===== src/rtl/abcd_cfg_pkg.sv =====
// Shared definitions for the configuration frame parser: frame header,
// register addresses, parser state encoding and register reset values.
package abcd_cfg_pkg;

    // Frame header byte that starts every frame.
    localparam logic [7:0] HDR_BYTE = 8'hA5;

    // Number of configuration registers in each bank (shadow and active).
    localparam int NUM_REGS = 7;

    // Bank slot of each register; also its frame address.
    localparam int IDX_DELAY_A     = 0;
    localparam int IDX_DELAY_B     = 1;
    localparam int IDX_DELAY_C     = 2;
    localparam int IDX_DELAY_D     = 3;
    localparam int IDX_DUTY_CYCLE  = 4;
    localparam int IDX_SUB_CLK_FEQ = 5;
    localparam int IDX_SUB_CLK_SCL = 6;

    // Frame addresses.
    localparam logic [7:0] ADDR_DELAY_A     = 8'(IDX_DELAY_A);
    localparam logic [7:0] ADDR_DELAY_B     = 8'(IDX_DELAY_B);
    localparam logic [7:0] ADDR_DELAY_C     = 8'(IDX_DELAY_C);
    localparam logic [7:0] ADDR_DELAY_D     = 8'(IDX_DELAY_D);
    localparam logic [7:0] ADDR_DUTY_CYCLE  = 8'(IDX_DUTY_CYCLE);
    localparam logic [7:0] ADDR_SUB_CLK_FEQ = 8'(IDX_SUB_CLK_FEQ);
    localparam logic [7:0] ADDR_SUB_CLK_SCL = 8'(IDX_SUB_CLK_SCL);
    localparam logic [7:0] ADDR_COMMIT      = 8'h0F;

    // Parser states: each names the byte the parser is waiting for.
    typedef enum logic [2:0] {
        ST_IDLE,
        ST_ADDR,
        ST_DHI,
        ST_DLO,
        ST_CSUM
    } state_e;

    // One bank of configuration registers, slot 0 in the low bits.
    typedef logic [NUM_REGS-1:0][15:0] cfg_bank_t;

    // Dividers reset to non-zero values so downstream clocks never divide by 0.
    localparam logic [15:0] RST_DELAY      = 16'h0000;
    localparam logic [15:0] RST_DUTY_CYCLE = 16'h0000;
    localparam logic [15:0] RST_SUB_CLK_FEQ = 16'd100;
    localparam logic [15:0] RST_SUB_CLK_SCL = 16'd1;

    localparam cfg_bank_t CFG_RST = {
        RST_SUB_CLK_SCL,
        RST_SUB_CLK_FEQ,
        RST_DUTY_CYCLE,
        RST_DELAY,
        RST_DELAY,
        RST_DELAY,
        RST_DELAY
    };

    // True for addresses that name a writable shadow register.
    function automatic logic is_reg_addr(input logic [7:0] addr);
        return addr <= ADDR_SUB_CLK_SCL;
    endfunction

endpackage


===== src/rtl/cfg_frame_parser.sv =====
// Configuration frame parser. Receives 5-byte frames (A5, ADDR, DHI, DLO,
// CSUM) from a UART byte stream, writes a shadow register bank, and copies the
// shadow bank to the active outputs atomically on a COMMIT frame. Malformed
// frames and inter-byte timeouts are rejected and counted.
module cfg_frame_parser
    import abcd_cfg_pkg::*;
#(
    parameter int TIMEOUT_CYC = 100000
) (
    input  logic        clk,
    input  logic        rstn,
    input  logic [7:0]  rx_data,
    input  logic        rx_valid,
    output logic [15:0] delay_set_a,
    output logic [15:0] delay_set_b,
    output logic [15:0] delay_set_c,
    output logic [15:0] delay_set_d,
    output logic [15:0] duty_cycle,
    output logic [15:0] sub_clk_feq,
    output logic [15:0] sub_clk_scl,
    output logic        cfg_update,
    output logic        frame_err,
    output logic [7:0]  err_cnt
);

    // The counter must be able to hold TIMEOUT_CYC itself.
    localparam int TMO_W = $clog2(TIMEOUT_CYC + 1);
    localparam logic [TMO_W-1:0] TMO_LIMIT = TMO_W'(TIMEOUT_CYC);

    state_e            state_q,      state_d;
    logic [TMO_W-1:0]  tmo_cnt_q,    tmo_cnt_d;
    logic [7:0]        addr_q,       addr_d;
    logic [7:0]        dhi_q,        dhi_d;
    logic [7:0]        dlo_q,        dlo_d;
    cfg_bank_t         shadow_q,     shadow_d;
    cfg_bank_t         active_q,     active_d;
    logic              cfg_update_q, cfg_update_d;
    logic              frame_err_q,  frame_err_d;
    logic [7:0]        err_cnt_q,    err_cnt_d;

    // Checksum expected for the frame currently being assembled.
    logic [7:0] csum_exp;
    assign csum_exp = addr_q ^ dhi_q ^ dlo_q;

    // Next-state logic: byte parsing, frame evaluation, timeout and error count.
    always_comb begin
        // NOTE: every _d takes its _q value first, so any path that does not
        // assign it holds state instead of inferring a latch.
        state_d      = state_q;
        tmo_cnt_d    = tmo_cnt_q;
        addr_d       = addr_q;
        dhi_d        = dhi_q;
        dlo_d        = dlo_q;
        shadow_d     = shadow_q;
        active_d     = active_q;
        cfg_update_d = 1'b0;
        frame_err_d  = 1'b0;
        err_cnt_d    = err_cnt_q;

        if (rx_valid) begin
            // A received byte always restarts the inter-byte timer, even when
            // the timer would have expired in this same cycle.
            tmo_cnt_d = '0;
            unique case (state_q)
                ST_IDLE: begin
                    // Anything other than the header is line noise; drop it.
                    if (rx_data == HDR_BYTE) begin
                        state_d = ST_ADDR;
                    end
                end
                ST_ADDR: begin
                    addr_d  = rx_data;
                    state_d = ST_DHI;
                end
                ST_DHI: begin
                    dhi_d   = rx_data;
                    state_d = ST_DLO;
                end
                ST_DLO: begin
                    dlo_d   = rx_data;
                    state_d = ST_CSUM;
                end
                ST_CSUM: begin
                    state_d = ST_IDLE;
                    if (rx_data != csum_exp) begin
                        frame_err_d = 1'b1;
                    end else if (addr_q == ADDR_COMMIT) begin
                        // Whole bank moves at once; payload bytes are ignored.
                        active_d     = shadow_q;
                        cfg_update_d = 1'b1;
                    end else if (is_reg_addr(addr_q)) begin
                        shadow_d[addr_q[2:0]] = {dhi_q, dlo_q};
                    end else begin
                        frame_err_d = 1'b1;
                    end
                end
                default: begin
                    state_d = ST_IDLE;
                end
            endcase
        end else if (state_q != ST_IDLE) begin
            // Mid-frame silence: count it, and abandon the frame at the limit.
            if (tmo_cnt_q == TMO_LIMIT) begin
                state_d     = ST_IDLE;
                tmo_cnt_d   = '0;
                frame_err_d = 1'b1;
            end else begin
                tmo_cnt_d = tmo_cnt_q + 1'b1;
            end
        end

        // Error counter saturates so a flood of bad frames stays visible.
        if (frame_err_d && (err_cnt_q != 8'hFF)) begin
            err_cnt_d = err_cnt_q + 8'd1;
        end
    end

    // State, register banks and registered output pulses.
    always_ff @(posedge clk or negedge rstn) begin
        if (!rstn) begin
            state_q      <= ST_IDLE;
            tmo_cnt_q    <= '0;
            addr_q       <= '0;
            dhi_q        <= '0;
            dlo_q        <= '0;
            // NOTE: both banks are reset, not left to power-up contents, so
            // the dividers downstream never see zero.
            shadow_q     <= CFG_RST;
            active_q     <= CFG_RST;
            cfg_update_q <= 1'b0;
            frame_err_q  <= 1'b0;
            err_cnt_q    <= '0;
        end else begin
            // NOTE: non-blocking assignments so every flop samples the
            // pre-edge values computed above, independent of statement order.
            state_q      <= state_d;
            tmo_cnt_q    <= tmo_cnt_d;
            addr_q       <= addr_d;
            dhi_q        <= dhi_d;
            dlo_q        <= dlo_d;
            shadow_q     <= shadow_d;
            active_q     <= active_d;
            cfg_update_q <= cfg_update_d;
            frame_err_q  <= frame_err_d;
            err_cnt_q    <= err_cnt_d;
        end
    end

    assign delay_set_a = active_q[IDX_DELAY_A];
    assign delay_set_b = active_q[IDX_DELAY_B];
    assign delay_set_c = active_q[IDX_DELAY_C];
    assign delay_set_d = active_q[IDX_DELAY_D];
    assign duty_cycle  = active_q[IDX_DUTY_CYCLE];
    assign sub_clk_feq = active_q[IDX_SUB_CLK_FEQ];
    assign sub_clk_scl = active_q[IDX_SUB_CLK_SCL];
    assign cfg_update  = cfg_update_q;
    assign frame_err   = frame_err_q;
    assign err_cnt     = err_cnt_q;

endmodule

===== config.mk =====
export PLATFORM = ihp-sg13g2
export DESIGN_NAME = cfg_frame_parser
export DESIGN_NICKNAME = d
export VERILOG_FILES = /design/src/rtl/abcd_cfg_pkg.sv /design/src/rtl/cfg_frame_parser.sv
export SDC_FILE = /design/constraint.sdc
export NUM_CORES = 1
export LEC_CHECK = 0
export BUFFER_PORTS_ARGS = -buffer_cell sg13g2_buf_2
export CORE_MARGIN = 20
export CORE_UTILIZATION = 25
export DETAILED_ROUTE_END_ITERATION = 10
export GPL_ROUTABILITY_DRIVEN = 0
export SETUP_SLACK_MARGIN = 0.02
export SLEW_MARGIN = 20
export SYNTH_ARGS = -nofsm -noshare
export SYNTH_HDL_FRONTEND = slang
export SYNTH_SLANG_ARGS = --single-unit

===== constraint.sdc =====
create_clock -name clk -period 1.5 [get_ports clk]
set_clock_uncertainty 0.1 [all_clocks]
set_input_delay 0.075 -clock clk [delete_from_list [all_inputs] [get_ports clk]]
set_output_delay 0.075 -clock clk [all_outputs]
set_load 0.02 [all_outputs]

# Yosys cells after proc, flatten, opt, wreduce, memory -nomap -nowiden
# Index checks and enable logic that the tools add are counted.
# word_totals
elab_cells,75
in_bits,11
out_inout_bits,122
ff_bits,278
# op_classes
add_sub_neg,2
reduce_logical,12
order_cmp,3
eq_ne,10
muxes,22
bitwise_logic,4
# ops
operator,n
bitwise mux 112 bit,1
2-to-1 mux 17 bit,3
demux 16 bit (select 3 bit),1
"adder 17 x 1 -> 17 bit, second input constant",1
"== test 17 bit, second input constant",1
2-to-1 mux 16 bit,1
XOR 8 bit,2
2-to-1 mux 3 bit,4
case mux 3 bit (4 select lines),1
2-to-1 mux 1 bit,11
"adder 8 x 1 -> 8 bit, second input constant",1
"== test 8 x 4 -> 1 bit, second input constant",1
"== test 8 bit, second input constant",1
"less-or-equal comparator 8 x 3 -> 1 bit, second input constant",1
inequality test 8 bit,1
"inequality test 8 bit, second input constant",1
"== test 3 x 2 -> 1 bit, second input constant",2
AND reduction 2 bit,3
AND reduction 5 bit,1
"less-than comparator 3 x 4 -> 1 bit, second input constant",1
AND reduction 4 bit,1
nonzero test 2 bit,2
"== test 3 x 1 -> 1 bit, second input constant",1
"== test 3 bit, second input constant",1
other kinds (7),9

# Logic depth before layout (Yosys ltp)
# Gate-level depths: netlist of run 1.
# depth
word_depth,7
ltp_mapped,11
ltp_nobuf,7

# Worst setup path after synthesis of run 1
# OpenSTA, ideal clock, no wires.
# synth_path
kind,register to register
start,register dlo_q[7]
end,register shadow_q[26] in the netlist's numbering
setup_ns,0.122
t_arrival_ns,1.384
setup_slack_ns,-0.106
n_path_buf,3
required_ns,1.278
stages_incl_launch_ff,11
period_less_slack_ns,1.606
cell_sequence,dfrbpq_1 buf_8 xor2_1 xnor2_1 nand4_1 nor3_2 nor2b_2 nor2b_1 buf_4 buf_8 mux2_1
# synth_via
elab_chain_len,4
# synth_lines
element,line,rtl
"start, declared",cfg_frame_parser.sv:34,"logic [7:0] dlo_q, dlo_d;"
"start signal, assigned",cfg_frame_parser.sv:140,dlo_q <= dlo_d;
XOR 8 bit,cfg_frame_parser.sv:43,assign csum_exp = addr_q ^ dhi_q ^ dlo_q;
inequality test 8 bit,cfg_frame_parser.sv:85,if (rx_data != csum_exp) begin
NOT 1 bit (no source line),-,
AND reduction 5 bit (no source line),-,
"end signal, assigned",cfg_frame_parser.sv:141,shadow_q <= shadow_d;
"end, declared",cfg_frame_parser.sv:35,"cfg_bank_t shadow_q, shadow_d;"
# Every way passes these cells.
# A chain may end at the register's enable or synchronous reset.

# Final worst setup path of run 1
# layout_path
start,register addr_q[5]
end,register active_q (netlist bit delay_set_b[15])
# layout_via
elab_chain_len,5
elab_cells_between_ends,6
# layout_lines
element,line,rtl
"start, declared",cfg_frame_parser.sv:32,"logic [7:0] addr_q, addr_d;"
"start signal, assigned",cfg_frame_parser.sv:138,addr_q <= addr_d;
XOR 8 bit (2 in series),cfg_frame_parser.sv:43,
inequality test 8 bit,cfg_frame_parser.sv:85,
NOT 1 bit (no source line),-,
AND reduction 4 bit (no source line) (*),-,
"end signal, assigned",cfg_frame_parser.sv:142,active_q <= active_d;
"end, declared",cfg_frame_parser.sv:36,"cfg_bank_t active_q, active_d;"
# Every way passes the cells marked *; elsewhere a longest branch is shown, timed or not.

==> flow_summary.ini, run 1 <==
[drt]
wl_metal3_um = 19360
drtPass1Iterations = 4
num_vias = 6723
via_per_inst = 6.057
drtAntennaViolNets = 0
wl_metal4_um = 264
drc = 0
wl_um = 40730
wl_metal2_um = 21110
post_drt_wl_per_cell_um = 36.69
drt_iter0_drc = 311

[die]
die_y_um = 329.3
dieArea_sq_um = 108400
rows = 75
core_area_sq_um = 81920
pin_count = 133
die_width_um = 329.3
tap_cells = 0
initial_core_util_pct = 25.54

[global_route]
antenna_found_initial = 0
grt_pass1_vias = 7518
gr-total-overflow = 0
grt_max_degree = 9
metal4_usage_pct = 0
gr-usage-metal2_pct = 11.43
grt.metal3_usage_pct = 8.544
grt_pass1_wl_um = 59750
grt_util_all_layers_pct = 4.929
busiest_layer = Metal2

[setup_path]
crit_required_ps = 1550
rrSetupSlack_ps = -150
critical_path.endpoint_type = register
crit_fanout = 7
reg2reg_depth = 10
cp.arrival_ps = 1700
rr_endpoint = delay_set_b[15]$_DFFE_PN0P_
critPathLaunch = addr_q[5]$_DFFE_PN0P_
startpoint_type = register
endpoint = delay_set_b[15]$_DFFE_PN0P_
path_class = register to register
timing.rr.start = addr_q[5]$_DFFE_PN0P_

[synth]
yosysTopAreaCellShare_pct = 65.09
synth_flop_cell = dfrbpq_1
synth_area_leaders = dfrbpq_1 (65%), mux2_1 (21%), buf_8 (1.8%)
netlist_area_sq_um = 20920
syn_inst = 786
syn_avg_cell_area_sq_um = 26.62
yosys_warnings = 1
yosysUniqueCellTypes = 31
synth_top_cell_by_area = dfrbpq_1
ys_ff_latch = 278
synth_nets = 797
ys_seq_area_share_pct = 65.09

[clocking]
htreeDepth = 3
cts_made_buffers = 44
clockBufferDepth = 3
cts-root-buf = buf_16
clk_latency_ps = 270
cts_tree = built
cts.sinks = 278
clkTransAtPathRegs_ps = 30

[sta]
slew_violations = 0
setup_viol = 229
setup_ws_ps = -151.9
rsz0062_at_grt = true
slew_headroom_pct = 83.91
fin_crit_ps = 1652
period_share_pct = 110.1
tightestPinTransition_ps = 403.5
hold_viol_final = 0
drv_fanout = 0
timing.setup.tns_ps = -25020
max_freq_mhz = 605.4

[pwr]
finalPower_mw = 19.36
p_leak_nw = 3674
max-vdd-ir-drop_mv = 6.729
power.density_nw_per_um2 = 716.9

[place]
placement.io_buffers = 132
hpwl_um = 30260
dp_cells = 1033
pre_cts_slack_ps = -260.4

[run_status]
status = finished, violations left
violations = setup timing

[final_layout]
num_antenna_cells = 0
syn_to_final_growth_pct = 29.09
fillerInstances = 5041
seqCellArea_sq_um = 13630
nets = 1117
final_cell_mix = dfrbpq_1 (273), mux2_1 (241), buf_2 (151)
drive_gt1_share_pct = 26.58
final-instance-count-excl-fill = 1110
layout_commonest_cell = dfrbpq_1
post-route-util_pct = 32.97
multi_input_area_sq_um = 6372

[job]
maxCapViolCount = 0

[min_path]
hold_path.class = input pin to register
[synthesized netlist by cell type, types with 6 or more instances]
cell type and instances:
buf_8 16, nand3_1 14, a21oi_1 6, o21ai_1 17, nand2_1 22, nand2b_1 8
nand4_1 9, nor2b_1 8, xor2_1 14, buf_4 16, buf_2 19, buf_1 14
xnor2_1 24, mux2_1 241, nor2_1 27, dfrbpq_1 278, nor3_1 6, inv_1 14
[critical path: stages, from the launching register on]
cell,delay [ps]
dfrbpq_1,200
xor2_1,130
xnor2_1,110
nand3_1,140
nor3_2,160
nand2_2,80
or3_1,170
buf_8,130
buf_16,90
buf_2,90
mux2_1,130
[layer usage]
| metal | vias up | part of all wire [%] |
|---|---|---|
| Metal1 | 3581 | - |
| Metal5 | - | 0 |
| Metal4 | 0 | 0.65 |
| Metal2 | 3094 | 52 |
| Metal3 | 48 | 48 |
[state kept, by name, summed over array words and instances (netlist names)]
signal       cells
err_cnt          8
dlo_q            8
delay_set_a     16
cfg_update       1
delay_set_d     16
sub_clk_scl     16
addr_q           8
shadow_q       112
state_q          3
dhi_q            8
delay_set_c     16
frame_err        1
sub_clk_feq     16
duty_cycle      16
delay_set_b     16
tmo_cnt_q       17
[report_power, final]
part | internal [mW] | switching, mW | total, mW
Combinational | 0.625 | 1.07 | 1.70
Clock | 4.75 | 2.28 | 7.03
Sequential | 10.5 | 0.134 | 10.6
Total | 15.9 | 3.49 | 19.4
[final cells by class]
type | count | area share (%)
clock buffer | 49 | 8.230
clock inverter | 1 | 0.02687
inverter | 14 | 0.3023
multi-input combinational | 428 | 23.59
sequential | 278 | 50.46
timing repair buffer | 340 | 17.39
[metrics by stage]
stage                     hold WS [ps]  cell area, sq um
after floorplan                  70.57             21220
after global placement           167.1             23240
after detailed placement         163.7             23240
after CTS                        1.108             26260
after global routing             17.38             27010
final                            43.43             27010
[kinds of logic (layout without fill, tap and decap cells)]
family | count (synthesis) | count (layout) | share of synthesized area (%)
muxes | 241 | 241 | 20.90
DFF | 278 | 278 | 65.09
AOI/OAI and AO/OA | 29 | 29 | 1.335
xor gates and xnor gates | 38 | 38 | 2.636
and+or+nand+nor | 120 | 120 | 5.229
buffers and inverters | 80 | 404 | 4.804
[what timing repair did]
action / CTS / global route
pin swaps: 4 / 10
endpoints found under the setup margin: 232 / 242
endpoints found under the hold margin: 14 / 0
gates resized for setup: 58 / 63
setup buffers: 14 / 10
hold buffers: 8 / 0
[how the worst min path moves through the flow]
stage | cells after the start | from | to
finish | 3 | rx_data[4] | dhi_q[4]$_DFFE_PN0P_
detailed placement | 2 | rx_valid | tmo_cnt_q[15]$_DFFE_PN0P_
floorplan | 0 | rstn | addr_q[0]$_DFFE_PN0P_
CTS | 3 | rx_data[4] | dhi_q[4]$_DFFE_PN0P_
global placement | 2 | rx_valid | tmo_cnt_q[16]$_DFFE_PN0P_
global route | 3 | rx_data[4] | addr_q[4]$_DFFE_PN0P_
Power figures use the tool's default switching activity.
==> run 2: changes to the inputs <==
Settings changed: ABC_AREA set to 1.
==> run 2 against run 1 <==
  * The run still ends with setup timing unresolved
  * Wire length grew 29%
  * First-iteration DRC count grew 38%
  * Total power grew 4.7%
  * Flip-flop and latch count is the same
  * Core utilization shrank 0.47 points
  * Die area grew 11%
  * Worst hold slack gained 4.0 ps
  * Sequential share of layout area shrank 5.2 points
  * Via count grew 44%
  * Clock power grew 1%
  * Maximum frequency shrank 1.5%
==> flow_summary.ini, run 2 <==
[run_status]
status = finished, violations left
violations = setup timing

[pwr]
combPwrFrac_pct = 12.0
finalPower_mw = 20.27
power.density_nw_per_um2 = 673.5
p_sw_mw = 4.185
clockPowerShare_pct = 35.0
swShare_pct = 20.65
max-vdd-ir-drop_mv = 12.98
p_leak_nw = 4149
p_seq_share_pct = 53.0
power.internal_mw = 16.08

[sta]
slew_headroom_pct = 82.53
setup_viol = 225
max_freq_mhz = 596.5
tightestPinTransition_ps = 438.0
timing.hold.ws_ps = 47.43
timing.setup.tns_ps = -23890
period_share_pct = 111.8
fin_crit_ps = 1676
slew_violations = 0
setup_ws_ps = -176.5
drv_fanout = 0
rsz0062_at_grt = true
hold_viol_final = 0

[synth]
synth_nets = 1323
muxShareOfSynthArea_pct = 0
ys_ff_latch = 278
synth_area_leaders = dfrbpq_1 (58%), nand2_1 (8.1%), nand2_2 (7.2%)
synth-simple-area-share_pct = 22.73
synth-compound-area-share_pct = 6.057
synthMostInstantiatedCell = dfrbpq_1
yosys_warnings = 1
yosysUniqueCellTypes = 26
synth_comb_area_leader = simple AND/OR/NAND/NOR gates
yosysTopAreaCellShare_pct = 57.99
synth_flop_cell = dfrbpq_1
ys_seq_area_share_pct = 57.99
syn_avg_cell_area_sq_um = 17.90
netlist_area_sq_um = 23480
synthXorXnorAreaFrac_pct = 1.978
synth_commonest_cells = dfrbpq_1 (278), nand2_1 (263), nand2_2 (156)
syn_inst = 1312
synth_top_cell_by_area = dfrbpq_1

[drt]
via_per_inst = 5.801
num_vias = 9688
drtAntennaViolNets = 0
drc = 0
post_drt_wl_per_cell_um = 31.35
drtPass1Iterations = 4
drt_iter0_drc = 429
wl_um = 52360

[clocking]
cts_tree = built
clockBufferDepth = 3
cts_made_buffers = 44
clkTransAtPathRegs_ps = 20
htreeDepth = 3
cts-root-buf = buf_16
cts.sinks = 278
clk_latency_ps = 270

[min_path]
holdPathStages = 4
hold_path.class = input pin to register

[final_layout]
layout_commonest_cell = dfrbpq_1
top_regs = shadow_q (112), tmo_cnt_q (17)
largest_reg_flops = 112
post-route-util_pct = 32.49
syn_to_final_growth_pct = 28.14
final_area_sq_um = 30090
num_antenna_cells = 0
fillerInstances = 5900
drive_gt1_share_pct = 35.75
final-instance-count-excl-fill = 1670
nets = 1677
top_register = shadow_q
final_cell_mix = dfrbpq_1 (272), nand2_2 (265), buf_2 (157)

[place]
placement.io_buffers = 132
placed_cell_area_sq_um = 24990
hpwl_um = 37560
dp_cells = 1573
pre_cts_slack_ps = -188.1

[global_route]
grt_max_degree = 9
grt.metal3_usage_pct = 9.379
metal4_usage_pct = 0.01401
gr-usage-metal2_pct = 12.57
gr-total-overflow = 0
busiest_layer = Metal2
grt_util_all_layers_pct = 5.420
antenna_found_initial = 0
grt_pass1_wl_um = 75380
grt_pass1_vias = 10115

[setup_path]
path_class = register to register
crit_required_ps = 1520
reg2reg_depth = 13
startpoint_type = register
critical_path.endpoint_type = register
crit_fanout = 8
cp.arrival_ps = 1700

[job]
maxCapViolCount = 0

[die]
core_area_sq_um = 92610
die_width_um = 346.5
pin_count = 133
initial_core_util_pct = 25.36
tap_cells = 0
die_y_um = 346.5
rows = 80
dieArea_sq_um = 120100
==> run 2: power groups by stage <==
stage / Clock, mW / Sequential [mW] / Combinational [mW]
floorplan: 0 / 10.8 / 2.00
global placement: 0 / 10.8 / 2.34
detailed placement: 0 / 10.8 / 2.37
CTS: 7.13 / 10.7 / 2.42
global route: 7.43 / 10.8 / 2.67
finish: 7.10 / 10.7 / 2.43
==> run 2: worst max-delay path, cell delays in order, from the launching register on <==
cell and delay (ps):
dfrbpq_1 190, xnor2_1 110, xnor2_1 130, nand2_2 70, nor2_2 80, nand3_1 140, buf_1 110, inv_2 30
nand2_2 80, buf_16 120, buf_16 80, buf_16 80, buf_16 70, o21ai_1 130
==> run 2: cells by family after synthesis <==
logic type	Yosys count
AND/OR/NAND/NOR	607
XOR/XNOR	32
AO/OA/AOI/OAI	156
buffers and inverters	239
flip-flops	278
==> run 2: what timing repair did <==
action,in CTS,in global routing
pin swaps,24,47
setup endpoints to repair,218,238
endpoints found under the hold margin,23,0
gates resized for setup,127,187
gates cloned,0,0
setup buffers,24,31
hold buffers,8,0
==> run 2: area by class of cell <==
type,count,area (sq um),share of cell area (%)
Sequential cell,278,13630,45.29
Multi-Input combinational cell,795,7650,25.42
Timing Repair Buffer,394,5737,19.07
Clock buffer,49,2223,7.386
Inverter,153,845.5,2.810
Clock inverter,1,7.258,0.02412
==> run 2: layer usage <==
metal	share of wire [%]	wire length (um)	up-vias
Metal5	0.021	11	-
Metal4	1.9	1015	4
Metal3	46	24190	116
Metal2	52	27140	4483
Metal1	-	-	5085
==> run 2: final timing paths <==
path                                          from                           to  slack [ps]
max                           dlo_q[1]$_DFFE_PN0P_  delay_set_a[11]$_DFFE_PN0P_        -180
min                                     rx_data[5]         dhi_q[5]$_DFFE_PN0P_          50
max reg2reg                   dlo_q[1]$_DFFE_PN0P_  delay_set_a[11]$_DFFE_PN0P_        -180
min reg2reg                shadow_q[5]$_DFFE_PN0P_      shadow_q[5]$_DFFE_PN0P_         180
max in group asynchronous                     rstn     shadow_q[44]$_DFFE_PN0P_         320
min in group asynchronous                     rstn       err_cnt[1]$_DFFE_PN0P_         390
